$ cat config.mk
export PLATFORM = asap7
export DESIGN_NAME = reg_writeback_flat
export DESIGN_NICKNAME = d
export VERILOG_FILES = /design/src/rtl/reg_writeback_if.sv /design/src/rtl/reg_writeback.sv /design/src/flat_wrapper.sv
export SDC_FILE = /design/constraint.sdc
export NUM_CORES = 1
export LEC_CHECK = 0
export BUFFER_PORTS_ARGS = -buffer_cell BUFx2_ASAP7_75t_R
export CAP_MARGIN = 40
export CORE_UTILIZATION = 25
export CORNER = WC
export DETAILED_ROUTE_END_ITERATION = 16
export PLACE_DENSITY_LB_ADDON = 0.08
export SYNTH_ARGS = -nofsm -noshare
export SYNTH_HDL_FRONTEND = slang
export SYNTH_SLANG_ARGS = --single-unit
$ cat constraint.sdc
# times in ps, capacitances in fF
create_clock -name clk_i -period 320 [get_ports clk_i]
set_input_delay 32 -clock clk_i [delete_from_list [all_inputs] [get_ports clk_i]]
set_output_delay 32 -clock clk_i [all_outputs]
set_load 2 [all_outputs]
$ cat src/rtl/reg_writeback_if.sv
// Writeback stage port bundle: ALU/load inputs, register file write and PC ports.
// Master drives results toward the stage; slave is the writeback stage itself.
interface reg_writeback_if #(
  parameter int WORD      = 16,
  parameter int REGISTERS = 8
);
  localparam int AW = $clog2(REGISTERS);
  localparam int NB = WORD / 8;

  logic            alu_valid_i;
  logic            alu_ready_o;
  logic [AW-1:0]   alu_dst_i;
  logic            alu_byte_i;
  logic [WORD-1:0] alu_data_i;

  logic            ld_req_i;
  logic [AW-1:0]   ld_dst_i;
  logic            ld_byte_i;
  logic            mem_valid_i;
  logic [WORD-1:0] mem_data_i;
  logic            ld_busy_o;
  logic            ld_err_o;

  logic            pc_inc_i;
  logic            pc_ld_i;
  logic [WORD-1:0] pc_target_i;
  logic [WORD-1:0] rf_pc_i;

  logic            wrEn_o;
  logic [NB-1:0]   wrMode_o;
  logic [AW-1:0]   wrAddr_o;
  logic [WORD-1:0] wrData_o;
  logic            pcEn_o;
  logic [WORD-1:0] pc_o;

  modport master (
    output alu_valid_i, alu_dst_i, alu_byte_i,
    output alu_data_i, ld_req_i, ld_dst_i,
    output ld_byte_i, mem_valid_i, mem_data_i,
    output pc_inc_i, pc_ld_i, pc_target_i,
    output rf_pc_i,
    input  alu_ready_o, ld_busy_o, ld_err_o,
    input  wrEn_o, wrMode_o, wrAddr_o,
    input  wrData_o, pcEn_o, pc_o
  );

  modport slave (
    input  alu_valid_i, alu_dst_i, alu_byte_i,
    input  alu_data_i, ld_req_i, ld_dst_i,
    input  ld_byte_i, mem_valid_i, mem_data_i,
    input  pc_inc_i, pc_ld_i, pc_target_i,
    input  rf_pc_i,
    output alu_ready_o, ld_busy_o, ld_err_o,
    output wrEn_o, wrMode_o, wrAddr_o,
    output wrData_o, pcEn_o, pc_o
  );
endinterface

$ cat src/rtl/reg_writeback.sv
// Writeback stage feeding the register file write and PC ports.
// Optional load timeout: define WB_LD_TIMEOUT_EN.
module reg_writeback #(
  parameter int WORD       = 16,
  parameter int REGISTERS  = 8,
  parameter int PC         = 7,
  parameter int LD_TIMEOUT = 15
) (
  input logic            clk_i,
  input logic            rst_ni,
  reg_writeback_if.slave wb
);
  localparam int AW = $clog2(REGISTERS);
  localparam int NB = WORD / 8;

  if ((WORD % 8) != 0 || LD_TIMEOUT < 1) begin : g_bad_cfg
    $error("reg_writeback: bad parameters");
  end

  typedef enum logic [1:0] {
    IDLE,
    WAIT,
    WB
  } state_t;

  typedef struct packed {
    logic            en;
    logic [NB-1:0]   mode;
    logic [AW-1:0]   addr;
    logic [WORD-1:0] data;
  } wr_t;

  state_t          state;
  logic [AW-1:0]   ld_dst;
  logic            ld_byte;
  wr_t             wr;
  wr_t             wr_nxt;
  logic            pc_en;
  logic [WORD-1:0] pc_q;
  logic [WORD-1:0] pc_nxt;
  logic            pc_req;
  logic            pc_hit;
  logic            ld_land;
  logic            alu_ready;
  logic            alu_fire;
  logic            ld_tmo;
  logic            ld_err;

  // A landing load owns the write slot, so the ALU is held off that cycle too
  assign ld_land   = (state == WAIT) && wb.mem_valid_i;
  assign alu_ready = rst_ni && (state != WB) && !ld_land;
  assign alu_fire  = wb.alu_valid_i && alu_ready;

`ifdef WB_LD_TIMEOUT_EN
  localparam int CW = $clog2(LD_TIMEOUT + 1);
  logic [CW-1:0] tmo_cnt;

  assign ld_tmo = (state == WAIT) && !wb.mem_valid_i
               && (tmo_cnt == CW'(LD_TIMEOUT - 1));

  always_ff @(posedge clk_i) begin
    if (!rst_ni) begin
      tmo_cnt <= '0;
      ld_err  <= 1'b0;
    end else begin
      ld_err <= ld_tmo;
      if (state != WAIT || wb.mem_valid_i || ld_tmo)
        tmo_cnt <= '0;
      else
        tmo_cnt <= tmo_cnt + 1'b1;
    end
  end
`else
  assign ld_tmo = 1'b0;
  assign ld_err = 1'b0;
`endif

  always_comb begin
    wr_nxt    = wr;
    wr_nxt.en = 1'b0;
    unique case (1'b1)
      ld_land: begin
        wr_nxt.en   = 1'b1;
        wr_nxt.addr = ld_dst;
        wr_nxt.mode = '1;
        wr_nxt.data = ld_byte
                    ? WORD'(wb.mem_data_i[7:0])
                    : wb.mem_data_i;
      end
      alu_fire: begin
        wr_nxt.en   = 1'b1;
        wr_nxt.addr = wb.alu_dst_i;
        wr_nxt.mode = wb.alu_byte_i ? NB'(1) : '1;
        wr_nxt.data = wb.alu_data_i;
      end
      default: ;
    endcase
  end

  assign pc_req = wb.pc_inc_i || wb.pc_ld_i;
  assign pc_nxt = wb.pc_ld_i
                ? wb.pc_target_i
                : wb.rf_pc_i + WORD'(2);
  // A general write to the PC register wins over the PC port
  assign pc_hit = wr_nxt.en && (wr_nxt.addr == AW'(PC));

  always_ff @(posedge clk_i) begin
    if (!rst_ni) begin
      state   <= IDLE;
      ld_dst  <= '0;
      ld_byte <= 1'b0;
      wr      <= '0;
      pc_en   <= 1'b0;
      pc_q    <= '0;
    end else begin
      wr    <= wr_nxt;
      pc_en <= pc_req && !pc_hit;
      if (pc_req)
        pc_q <= pc_nxt;
      unique case (state)
        IDLE: begin
          if (wb.ld_req_i) begin
            state   <= WAIT;
            ld_dst  <= wb.ld_dst_i;
            ld_byte <= wb.ld_byte_i;
          end
        end
        WAIT: begin
          if (wb.mem_valid_i)
            state <= WB;
          else if (ld_tmo)
            state <= IDLE;
        end
        WB: begin
          if (wb.ld_req_i) begin
            state   <= WAIT;
            ld_dst  <= wb.ld_dst_i;
            ld_byte <= wb.ld_byte_i;
          end else begin
            state <= IDLE;
          end
        end
        default: state <= IDLE;
      endcase
    end
  end

  assign wb.alu_ready_o = alu_ready;
  assign wb.ld_busy_o   = (state == WAIT);
  assign wb.ld_err_o    = ld_err;
  assign wb.wrEn_o      = wr.en;
  assign wb.wrMode_o    = wr.mode;
  assign wb.wrAddr_o    = wr.addr;
  assign wb.wrData_o    = wr.data;
  assign wb.pcEn_o      = pc_en;
  assign wb.pc_o        = pc_q;
endmodule

$ cat src/flat_wrapper.sv
// flat-port wrapper written by rule: the top's interface ports become plain ports
module reg_writeback_flat 
#(
  parameter int WORD       = 16,
  parameter int REGISTERS  = 8,
  parameter int PC         = 7,
  parameter int LD_TIMEOUT = 15
)
  (clk_i, rst_ni, wb_alu_valid_i, wb_alu_dst_i, wb_alu_byte_i, wb_alu_data_i, wb_ld_req_i, wb_ld_dst_i, wb_ld_byte_i, wb_mem_valid_i, wb_mem_data_i, wb_pc_inc_i, wb_pc_ld_i, wb_pc_target_i, wb_rf_pc_i, wb_alu_ready_o, wb_ld_busy_o, wb_ld_err_o, wb_wrEn_o, wb_wrMode_o, wb_wrAddr_o, wb_wrData_o, wb_pcEn_o, wb_pc_o);
  reg_writeback_if #(.WORD(WORD), .REGISTERS(REGISTERS)) wb_i ();
  input logic clk_i;
  input logic rst_ni;
  input wire logic [$bits(wb_i.alu_valid_i)-1:0] wb_alu_valid_i;
  input wire logic [$bits(wb_i.alu_dst_i)-1:0] wb_alu_dst_i;
  input wire logic [$bits(wb_i.alu_byte_i)-1:0] wb_alu_byte_i;
  input wire logic [$bits(wb_i.alu_data_i)-1:0] wb_alu_data_i;
  input wire logic [$bits(wb_i.ld_req_i)-1:0] wb_ld_req_i;
  input wire logic [$bits(wb_i.ld_dst_i)-1:0] wb_ld_dst_i;
  input wire logic [$bits(wb_i.ld_byte_i)-1:0] wb_ld_byte_i;
  input wire logic [$bits(wb_i.mem_valid_i)-1:0] wb_mem_valid_i;
  input wire logic [$bits(wb_i.mem_data_i)-1:0] wb_mem_data_i;
  input wire logic [$bits(wb_i.pc_inc_i)-1:0] wb_pc_inc_i;
  input wire logic [$bits(wb_i.pc_ld_i)-1:0] wb_pc_ld_i;
  input wire logic [$bits(wb_i.pc_target_i)-1:0] wb_pc_target_i;
  input wire logic [$bits(wb_i.rf_pc_i)-1:0] wb_rf_pc_i;
  output wire logic [$bits(wb_i.alu_ready_o)-1:0] wb_alu_ready_o;
  output wire logic [$bits(wb_i.ld_busy_o)-1:0] wb_ld_busy_o;
  output wire logic [$bits(wb_i.ld_err_o)-1:0] wb_ld_err_o;
  output wire logic [$bits(wb_i.wrEn_o)-1:0] wb_wrEn_o;
  output wire logic [$bits(wb_i.wrMode_o)-1:0] wb_wrMode_o;
  output wire logic [$bits(wb_i.wrAddr_o)-1:0] wb_wrAddr_o;
  output wire logic [$bits(wb_i.wrData_o)-1:0] wb_wrData_o;
  output wire logic [$bits(wb_i.pcEn_o)-1:0] wb_pcEn_o;
  output wire logic [$bits(wb_i.pc_o)-1:0] wb_pc_o;
  assign wb_i.alu_valid_i = wb_alu_valid_i;
  assign wb_i.alu_dst_i = wb_alu_dst_i;
  assign wb_i.alu_byte_i = wb_alu_byte_i;
  assign wb_i.alu_data_i = wb_alu_data_i;
  assign wb_i.ld_req_i = wb_ld_req_i;
  assign wb_i.ld_dst_i = wb_ld_dst_i;
  assign wb_i.ld_byte_i = wb_ld_byte_i;
  assign wb_i.mem_valid_i = wb_mem_valid_i;
  assign wb_i.mem_data_i = wb_mem_data_i;
  assign wb_i.pc_inc_i = wb_pc_inc_i;
  assign wb_i.pc_ld_i = wb_pc_ld_i;
  assign wb_i.pc_target_i = wb_pc_target_i;
  assign wb_i.rf_pc_i = wb_rf_pc_i;
  assign wb_alu_ready_o = wb_i.alu_ready_o;
  assign wb_ld_busy_o = wb_i.ld_busy_o;
  assign wb_ld_err_o = wb_i.ld_err_o;
  assign wb_wrEn_o = wb_i.wrEn_o;
  assign wb_wrMode_o = wb_i.wrMode_o;
  assign wb_wrAddr_o = wb_i.wrAddr_o;
  assign wb_wrData_o = wb_i.wrData_o;
  assign wb_pcEn_o = wb_i.pcEn_o;
  assign wb_pc_o = wb_i.pc_o;
  reg_writeback #(.WORD(WORD), .REGISTERS(REGISTERS), .PC(PC), .LD_TIMEOUT(LD_TIMEOUT)) u_core (.clk_i(clk_i), .rst_ni(rst_ni), .wb(wb_i));
endmodule
==> run summary, run 1 <==
status -> finished with violations
failing checks -> negative setup slack
area delta synth->final -> 44.7%
setup TNS -> -684 ps
dpl cells -> 513
total grt overflow -> 0
clock skew -> 3.70 ps
num ports -> 121
Die Y -> 14.0 um
Worst Reg-to-Reg Cells -> 7
smallest setup slack after layout -> -68.3 ps
top-count cell post-synth -> INVx1
fin nets -> 537
Ant. Diodes -> 0
CP startpoint -> u_core.state[1]$_SDFFE_PN0P_
Num CTS Buffers -> 5
leading post-synthesis cells by cell area -> DFFHQNx1 37%, OA21x2 6.8%, INVx1 6.7%
Mapped Avg Cell Area -> 0.121 um^2
Core Region -> 142 um^2
vias -> 3223
period utilization -> 121%
clock latency on the worst-skew pair -> 84 ps
final worst path period need -> 388 ps
crit path kind -> register to primary output
first-pass GRT wire length -> 1570 um
drt first-iter violations -> 117
sequential-to-total area share from yosys stat -> 36.6%
DR vias/cell -> 5.89
Maximum Capacitance Violations -> 0
final hold vios -> 0
I/O Buffers -> 119
slew margin rel. -> 66.3%
CP required -> 288 ps
Synth Cell Area -> 35.9 um^2
final setup vio count -> 23
Initial Util -> 25.3%
top_reg_cell synth -> DFFHQNx1
Mapped Cells -> 297
Placer Congestion -> 0.545
wire length per cell -> 1.85 um
Worst setup endpoint -> wb_alu_ready_o
Slew @ Worst Pin -> 108 ps
P_leak -> 644 nW
internal reg-to-reg setup slack -> -43 ps
worst vdd ir -> 1.86 mV
largest net degree at the start of global routing -> 45
FFs w/ async S/R, synth -> 0%
Total GRT Usage -> 6.42%
DPL Wire Length -> 756 um
post-synth top area cell -> DFFHQNx1
register bit count reported by yosys -> 45
unrepaired setup endpoints after global routing -> true
Yosys top cell area share -> 36.6%
share of cells above drive strength 1 -> 55.8%
yosys warns -> 1
top post-synthesis cells by count -> 55 x INVx1, 45 x DFFHQNx1, 25 x AND3x1, 25 x BUFx2, 24 x OA21x2
Crit Reg-Reg Startpoint -> u_core.state[1]$_SDFFE_PN0P_
maximum fanout along the worst path -> 2
Clock Sinks -> 45
CTS Root Cell -> BUFx4
syn nets -> 376
CTS tree -> built
CP arrival -> 356 ps
fin cells -> 547
vias in the first global route -> 3306
PD cells -> 6370 nW/um^2
chip width -> 14.0 um
fin. max-slew vios -> 0
Critical Path Start Type -> register
Cell variety after synth -> 31
Die ar. -> 195 um^2
final wirelength -> 1010 um
r2r endpoint -> u_core.wb.pcEn_o$_SDFF_PN0_
class of the worst hold path -> input pin to register
Critical Path End Type -> primary output
DR DRC count -> 0
Clk pin slew, worst setup/hold paths -> 38 ps
Max Freq -> 2580 MHz
DRT antenna net count -> 0
# rows -> 44
buffer depth of the longest clock path -> 2
CTS H-Tree Depth -> 2
DR pass1 iterations -> 3
-- report_power, final --
part	total [mW]	internal, mW	switching (mW)
Clock	0.0948	0.0514	0.0434
Sequential	0.146	0.141	0.00422
Combinational	0.0896	0.0495	0.0396
Total	0.330	0.242	0.0872
-- cells in the final DEF (no fill, tap or decap), drive strengths merged, types with 2 or more instances in the layout --
master,count
BUF,189
INV,55
DFFHQN,45
AND3,25
OA21,24
AO32,17
AND2,17
NAND2,14
OR3,10
OA211,9
NOR2,8
XOR2,7
AO221,6
AOI21,6
AO21,5
AO22,5
OAI21,3
AND5,3
XNOR2,3
AOI22,2
AND4,2
-- metal layers --
layer / track usage [%] / part of all wire, % / wire length (um)
M2: 14.2 / 42 / 424
M3: 11.7 / 43 / 432
M4: 2.74 / 10 / 101
M5: 2.75 / 5.1 / 52
M6: 0 / 0 / 0
M7: 0 / 0 / 0
-- sequential cells by signal, summed over array words and instances (netlist names) --
name,flops
u_core.wb.pcEn_o,1
u_core.wb.wrData_o,16
u_core.state,2
u_core.wb.wrAddr_o,3
u_core.wb.pc_o,16
u_core.wb.wrEn_o,1
u_core.ld_byte,1
u_core.wb.wrMode_o,2
u_core.ld_dst,3
-- area by class of cell --
type                    count  area (um^2)
clock buffers               8         1.09
inverters                  55         2.42
tie cells                   1       0.0437
repair buffers            181         14.1
well taps                  88         2.57
fillers                   771         89.9
flip-flops and latches     45         13.1
multi-input cells         169         18.5
-- worst max-delay path, cell delays in order, from the launching register on --
cell      delay [ps]
DFFHQNx1          87
INVx1             20
OR3x1             50
BUFx3             30
OA211x2           54
BUFx6f            30
-- how the worst min path moves through the flow --
stage               cells after the start          startpoint                                  end
detailed placement                      2       wb_alu_byte_i   u_core.wb.wrMode_o[1]$_SDFFE_PN0P_
CTS                                     3   wb_alu_data_i[14]  u_core.wb.wrData_o[14]$_SDFFE_PN0P_
global placement                        2       wb_alu_byte_i   u_core.wb.wrMode_o[1]$_SDFFE_PN0P_
finish                                  3  wb_pc_target_i[13]      u_core.wb.pc_o[13]$_SDFFE_PN0P_
floorplan                               1       wb_alu_byte_i   u_core.wb.wrMode_o[1]$_SDFFE_PN0P_
global route                            3    wb_alu_data_i[6]   u_core.wb.wrData_o[6]$_SDFFE_PN0P_
-- what timing repair did --
item                                    in CTS  in global routing
hold buffers                                15                  1
endpoints found under the hold margin       14                  1
setup buffers                                7                  2
pin swaps                                    3                  4
gates cloned                                 1                  2
gates resized for setup                     16                 10
endpoints found under the setup margin      23                 29
-- cells by family after synthesis --
kind of cell	share of synthesized area, %
XOR/XNOR	4.60
AND/OR/NAND/NOR	20.1
AO/OA/AOI/OAI	26.3
buffers and inverters	12.3
other	0.122
flip-flops	36.6
-- per-stage QoR --
stage / area, um^2 / power (mW) / setup WS (ps) / util (%) / hold slack [ps]
after floorplan: 36.0 / 0.202 / -26.7 / - / 34.9
after CTS: 51.3 / 0.333 / -69.9 / 36.2 / 2.31
after detailed placement: 48.1 / 0.234 / -22.0 / 33.9 / 60.8
after global routing: 51.9 / 0.342 / -81.8 / 36.6 / 0.513
final: 51.9 / 0.330 / -68.3 / 36.6 / 5.72
after global placement: 48.1 / 0.234 / -17.3 / 33.9 / 60.2
No activity file was read; power rests on OpenSTA's default activity.
==> run 2: changes to the inputs <==
--- a/config.mk
+++ b/config.mk
@@ -11,6 +11,7 @@
 export CORNER = WC
 export DETAILED_ROUTE_END_ITERATION = 16
 export PLACE_DENSITY_LB_ADDON = 0.08
+export SETUP_SLACK_MARGIN = 30.0
 export SYNTH_ARGS = -nofsm -noshare
 export SYNTH_HDL_FRONTEND = slang
 export SYNTH_SLANG_ARGS = --single-unit
==> run 2 against run 1 <==
  * The run still ends with negative setup slack unresolved
  * Combinational power rose by 2.9%
  * Clock-buffer cell count down 2
  * Power is 4.7% lower
  * Non-clock buffer count up 7
  * Routed wire length barely moved
  * First-iteration DRC count is 40% lower
  * Hold slack gained 0.13 ps
  * Largest cell class unchanged
  * Flip-flop and latch count unchanged
  * Design area grew 1.8%
  * Global-route usage shrank 0.12 points
  * Clock power is 19% lower
  * Critical path type unchanged
  * Setup slack got worse by 3.7 ps
==> run summary, run 2 (synthesized netlist as in run 1, its figures left out) <==
Maximum Capacitance Violations -> 0
CP startpoint -> u_core.state[1]$_SDFFE_PN0P_
Clock Sinks -> 45
Logic pwr share -> 29.3%
wire length per cell -> 1.83 um
delay-heaviest family, CP -> flip-flops
Core Region -> 142 um^2
num ports -> 121
smallest setup slack after layout -> -72.0 ps
crit path kind -> register to primary output
Critical Path End Type -> primary output
I/O Buffers -> 119
status -> finished with violations
WL M3 -> 455 um
unrepaired setup endpoints after global routing -> true
most common cell after layout, fill and taps aside -> BUFx2
Initial Util -> 25.3%
multi-input gate area in the final layout -> 18.9 um^2
Critical Path Start Type -> register
share of cells above drive strength 1 -> 56.8%
Fillers -> 780
Seq pwr share -> 46.3%
Max Freq -> 2550 MHz
Num CTS Buffers -> 5
CTS H-Tree Depth -> 2
Design Power -> 0.315 mW
vias -> 3206
area delta synth->final -> 47.2%
final hold vios -> 0
slew margin rel. -> 67.6%
total grt overflow -> 0
buffer depth of the longest clock path -> 2
commonest cells after routing, fill and taps aside -> 164 x BUFx2, 54 x INVx1, 45 x DFFHQNx1, 24 x AND3x1, 24 x OA21x2
final setup vio count -> 25
Buf/Inv on CP -> 3
maximum fanout along the worst path -> 2
dpl ws -> -14.0 ps
class of the worst hold path -> input pin to register
fin. max-slew vios -> 0
r2r endpoint -> u_core.wb.wrAddr_o[2]$_SDFF_PN0_
CTS tree -> built
area taken by flip-flops and latches -> 13.1 um^2
DR DRC count -> 0
failing checks -> negative setup slack
P_sw -> 0.0875 mW
DR pass1 iterations -> 2
Clk pin slew, worst setup/hold paths -> 40 ps
fin nets -> 544
internal reg-to-reg setup slack -> -41 ps
worst path cell trace -> INVx1, OR3x1, BUFx3, OA211x2, BUFx6f
vias in the first global route -> 3169
largest stage delay on the critical path -> 86 ps
final worst path period need -> 392 ps
Pint -> 0.227 mW
Die Y -> 14.0 um
Placer Congestion -> 0.522
worst vdd ir -> 1.62 mV
CP required -> 288 ps
clock latency on the worst-skew pair -> 85 ps
hold path depth -> 3
chip width -> 14.0 um
DPL Wire Length -> 747 um
largest net degree at the start of global routing -> 45
Die ar. -> 195 um^2
clock skew -> 5.41 ps
DR vias/cell -> 5.80
drt first-iter violations -> 70
CTS Root Cell -> BUFx4
PD cells -> 5960 nW/um^2
# rows -> 44
first-pass GRT wire length -> 1540 um
P_leak -> 660 nW
Worst setup endpoint -> wb_alu_ready_o
Worst Reg-to-Reg Cells -> 9
final core utilization -> 37.2%
Clk network pwr share -> 24.4%
Total GRT Usage -> 6.30%
CP arrival -> 360 ps
period utilization -> 123%
switching share of power -> 27.8%
slowest CP cell -> DFFHQNx1
Slew @ Worst Pin -> 104 ps
Ant. Diodes -> 0
M4 wire length -> 88 um
M2 WL -> 417 um
final wirelength -> 1010 um
setup TNS -> -546 ps
DRT antenna net count -> 0
Levels on crit path -> 5
Crit Reg-Reg Startpoint -> u_core.state[1]$_SDFFE_PN0P_
run 2: through the flow:
| step | hold WS, ps | area (um^2) | cells |
|---|---|---|---|
| floorplan | 34.9 | 36.3 | 297 |
| CTS | 2.89 | 51.5 | 546 |
| global placement | 59.9 | 48.6 | 516 |
| finish | 5.84 | 52.8 | 553 |
| detailed placement | 60.0 | 48.6 | 516 |
| global route | 0.242 | 52.8 | 553 |
run 2: worst min-delay path by stage:
stage                      start                                   to  slack [ps]
2_1_floorplan      wb_alu_byte_i   u_core.wb.wrMode_o[1]$_SDFFE_PN0P_          35
4_1_cts        wb_pc_target_i[9]       u_core.wb.pc_o[9]$_SDFFE_PN0P_           3
6_report       wb_pc_target_i[9]       u_core.wb.pc_o[9]$_SDFFE_PN0P_           6
5_1_grt        wb_alu_data_i[15]  u_core.wb.wrData_o[15]$_SDFFE_PN0P_         0.2
3_3_place_gp       wb_alu_byte_i   u_core.wb.wrMode_o[1]$_SDFFE_PN0P_          60
3_5_place_dp       wb_alu_byte_i   u_core.wb.wrMode_o[1]$_SDFFE_PN0P_          60
run 2: area by class of cell:
type | instances | area share [%]
Sequential cell | 45 | 24.9
Inverter | 55 | 4.59
Tap cell | 88 | 4.86
Clock inverter | 1 | 0.138
Clock buffer | 6 | 1.35
Timing Repair Buffer | 188 | 28.3
Multi-Input combinational cell | 169 | 35.8
Tie cell | 1 | 0.0829
run 2: timing repair:
action | 4_1_cts | 5_1_grt
hold endpoints to repair | 13 | 3
resized for setup | 13 | 20
gates cloned | 2 | 0
pin swaps | 14 | 9
setup endpoints to repair | 29 | 30
hold buffers | 15 | 3
setup buffers | 6 | 5
run 2: power by group through the flow:
stage,sequential [mW],clock (mW),combinational [mW]
floorplan,0.150,0,0.0522
global placement,0.151,0,0.0841
detailed placement,0.151,0,0.0838
CTS,0.146,0.0798,0.0900
global route,0.146,0.0841,0.0974
finish,0.146,0.0768,0.0922
run 2: worst register-to-register path: cells and delay by family (launching register included):
| kind | cells | stage delay (ps) |
|---|---|---|
| buffers and inverters | 5 | 152 |
| DFF | 1 | 86 |
| and+or+nand+nor | 3 | 80 |
| AOI/OAI and AO/OA | 1 | 29 |
run 2: metal layers:
metal | GRT usage, % | up-vias | part of all wire (%)
M1 | - | 1331 | -
M2 | 13.5 | 1651 | 41
M4 | 3.08 | 57 | 8.7
M3 | 11.9 | 167 | 45
M5 | 2.37 | 0 | 4.9
M6 | 0 | 0 | 0
M7 | 0 | - | 0
==> run 3: changes to the inputs <==
--- a/config.mk
+++ b/config.mk
@@ -11,7 +11,9 @@
 export CORNER = WC
 export DETAILED_ROUTE_END_ITERATION = 16
 export PLACE_DENSITY_LB_ADDON = 0.08
+export REMOVE_ABC_BUFFERS = 1
 export SETUP_SLACK_MARGIN = 30.0
+export SKIP_CTS_REPAIR_TIMING = 1
 export SYNTH_ARGS = -nofsm -noshare
 export SYNTH_HDL_FRONTEND = slang
 export SYNTH_SLANG_ARGS = --single-unit
==> run 3 against run 2 <==
  * The run still ends with negative setup slack unresolved
  * Critical path depth down 1
  * Power fell by 2.5%
  * Maximum frequency rose by 2.2%
  * Sequential power barely moved
  * Non-clock buffer count shrank 14
  * Clock power decreased by 3.6%
  * Via count fell by 1.2%
  * Utilization is 1.4 points lower
  * Die area stayed put
  * Final cell count is 2.7% lower
  * Critical path type unchanged
  * Highest routed layer unchanged
==> run summary, run 3 (synthesized netlist as in run 1, its figures left out) <==
CP required -> 288 ps
CP arrival -> 352 ps
final instance area -> 50.8 um^2
first-pass GRT wire length -> 1450 um
Die Y -> 14.0 um
worst hold margin -> 8.10 ps
Clk pin slew, worst setup/hold paths -> 39 ps
switching share of power -> 27.6%
vias -> 3169
Total GRT Usage -> 6.02%
most common cell after layout, fill and taps aside -> BUFx2
drt first-iter violations -> 81
Core Region -> 142 um^2
area delta synth->final -> 41.7%
largest stage delay on the critical path -> 93 ps
final hold vios -> 0
I/O Buffers -> 119
final wirelength -> 1010 um
DR vias/cell -> 5.89
Clk network pwr share -> 24.1%
failing checks -> negative setup slack
Die ar. -> 195 um^2
unrepaired setup endpoints after global routing -> true
P_sw -> 0.0846 mW
fin nets -> 530
area taken by flip-flops and latches -> 13.1 um^2
Maximum Capacitance Violations -> 0
buffer depth of the longest clock path -> 2
CTS H-Tree Depth -> 2
Num CTS Buffers -> 5
Logic pwr share -> 28.4%
delay-heaviest family, CP -> flip-flops
class of the worst hold path -> input pin to register
setup TNS -> -679 ps
crit path kind -> register to primary output
Max Freq -> 2610 MHz
final worst path period need -> 384 ps
Buf/Inv on CP -> 2
CTS Root Cell -> BUFx4
M4 wire length -> 103 um
Ant. Diodes -> 0
DR DRC count -> 0
Pint -> 0.222 mW
clock skew -> 4.78 ps
DPL Wire Length -> 751 um
commonest cells after routing, fill and taps aside -> 159 x BUFx2, 55 x INVx1, 45 x DFFHQNx1, 24 x AND3x1, 24 x OA21x2
maximum fanout along the worst path -> 3
vias in the first global route -> 2983
clock latency on the worst-skew pair -> 84 ps
final setup vio count -> 25
slowest CP cell -> DFFHQNx1
Critical Path Start Type -> register
slew margin rel. -> 58.8%
fin. max-slew vios -> 0
PD cells -> 6050 nW/um^2
wire length per cell -> 1.87 um
Fillers -> 751
M2 WL -> 412 um
P_leak -> 619 nW
Clock Sinks -> 45
DR pass1 iterations -> 3
Critical Path End Type -> primary output
total grt overflow -> 0
CTS tree -> built
multi-input gate area in the final layout -> 18.6 um^2
smallest setup slack after layout -> -63.7 ps
DRT antenna net count -> 0
num ports -> 121
Slew @ Worst Pin -> 132 ps
Initial Util -> 25.3%
WL M3 -> 443 um
share of cells above drive strength 1 -> 54.4%
status -> finished with violations
final core utilization -> 35.8%
worst vdd ir -> 1.77 mV
Placer Congestion -> 0.551
period utilization -> 120%
# rows -> 44
worst path cell trace -> BUFx3, OR3x1, OA211x2, BUFx6f
chip width -> 14.0 um
Seq pwr share -> 47.5%
largest net degree at the start of global routing -> 45
DP Area -> 47.7 um^2
[run 3: per-stage QoR]
step | setup WS [ps] | total power [mW] | cells
after floorplan | -139 | 0.194 | 270
after global placement | -21.5 | 0.233 | 509
after detailed placement | -32.3 | 0.233 | 509
after CTS | -96.8 | 0.305 | 515
after global routing | -78.9 | 0.320 | 538
final | -63.7 | 0.307 | 538
[run 3: metal layers]
layer  global-route usage [%]  up-vias  part of all wire [%]
M2                       12.7     1627                    41
M7                          0        -                     0
M3                       11.1      187                    44
M5                       2.37        0                   4.6
M1                          -     1304                     -
M4                       3.41       51                    10
M6                          0        0                     0
[run 3: worst paths after layout]
check                                      from                                  to  slack (ps)  cells past startpoint
max                u_core.state[0]$_SDFFE_PN0P_                      wb_alu_ready_o         -64                      4
min reg2reg  u_core.wb.wrMode_o[0]$_SDFFE_PN0P_  u_core.wb.wrMode_o[0]$_SDFFE_PN0P_         102                      2
min                           wb_pc_target_i[9]      u_core.wb.pc_o[9]$_SDFFE_PN0P_           8                      3
max reg2reg        u_core.state[0]$_SDFFE_PN0P_    u_core.wb.wrAddr_o[2]$_SDFF_PN0_         -54                      8
[run 3: cell type report]
class	instances	share of cell area, %
flip-flops and latches	45	25.8
tie cells	1	0.0861
repair buffers	174	26.3
clock buffers	6	1.41
multi-input cells	169	36.6
well taps	88	5.05
inverters	55	4.74
[run 3: worst min-delay path, cell delays in order]
cell and delay, ps:
BUFx2 23, BUFx2 26, AO32x1 34
[run 3: power groups by stage]
| stage | clock, mW | sequential (mW) | combinational [mW] |
|---|---|---|---|
| finish | 0.0740 | 0.146 | 0.0872 |
| global route | 0.0820 | 0.146 | 0.0921 |
| CTS | 0.0771 | 0.146 | 0.0819 |
| detailed placement | 0 | 0.151 | 0.0815 |
| global placement | 0 | 0.151 | 0.0816 |
| floorplan | 0 | 0.151 | 0.0429 |
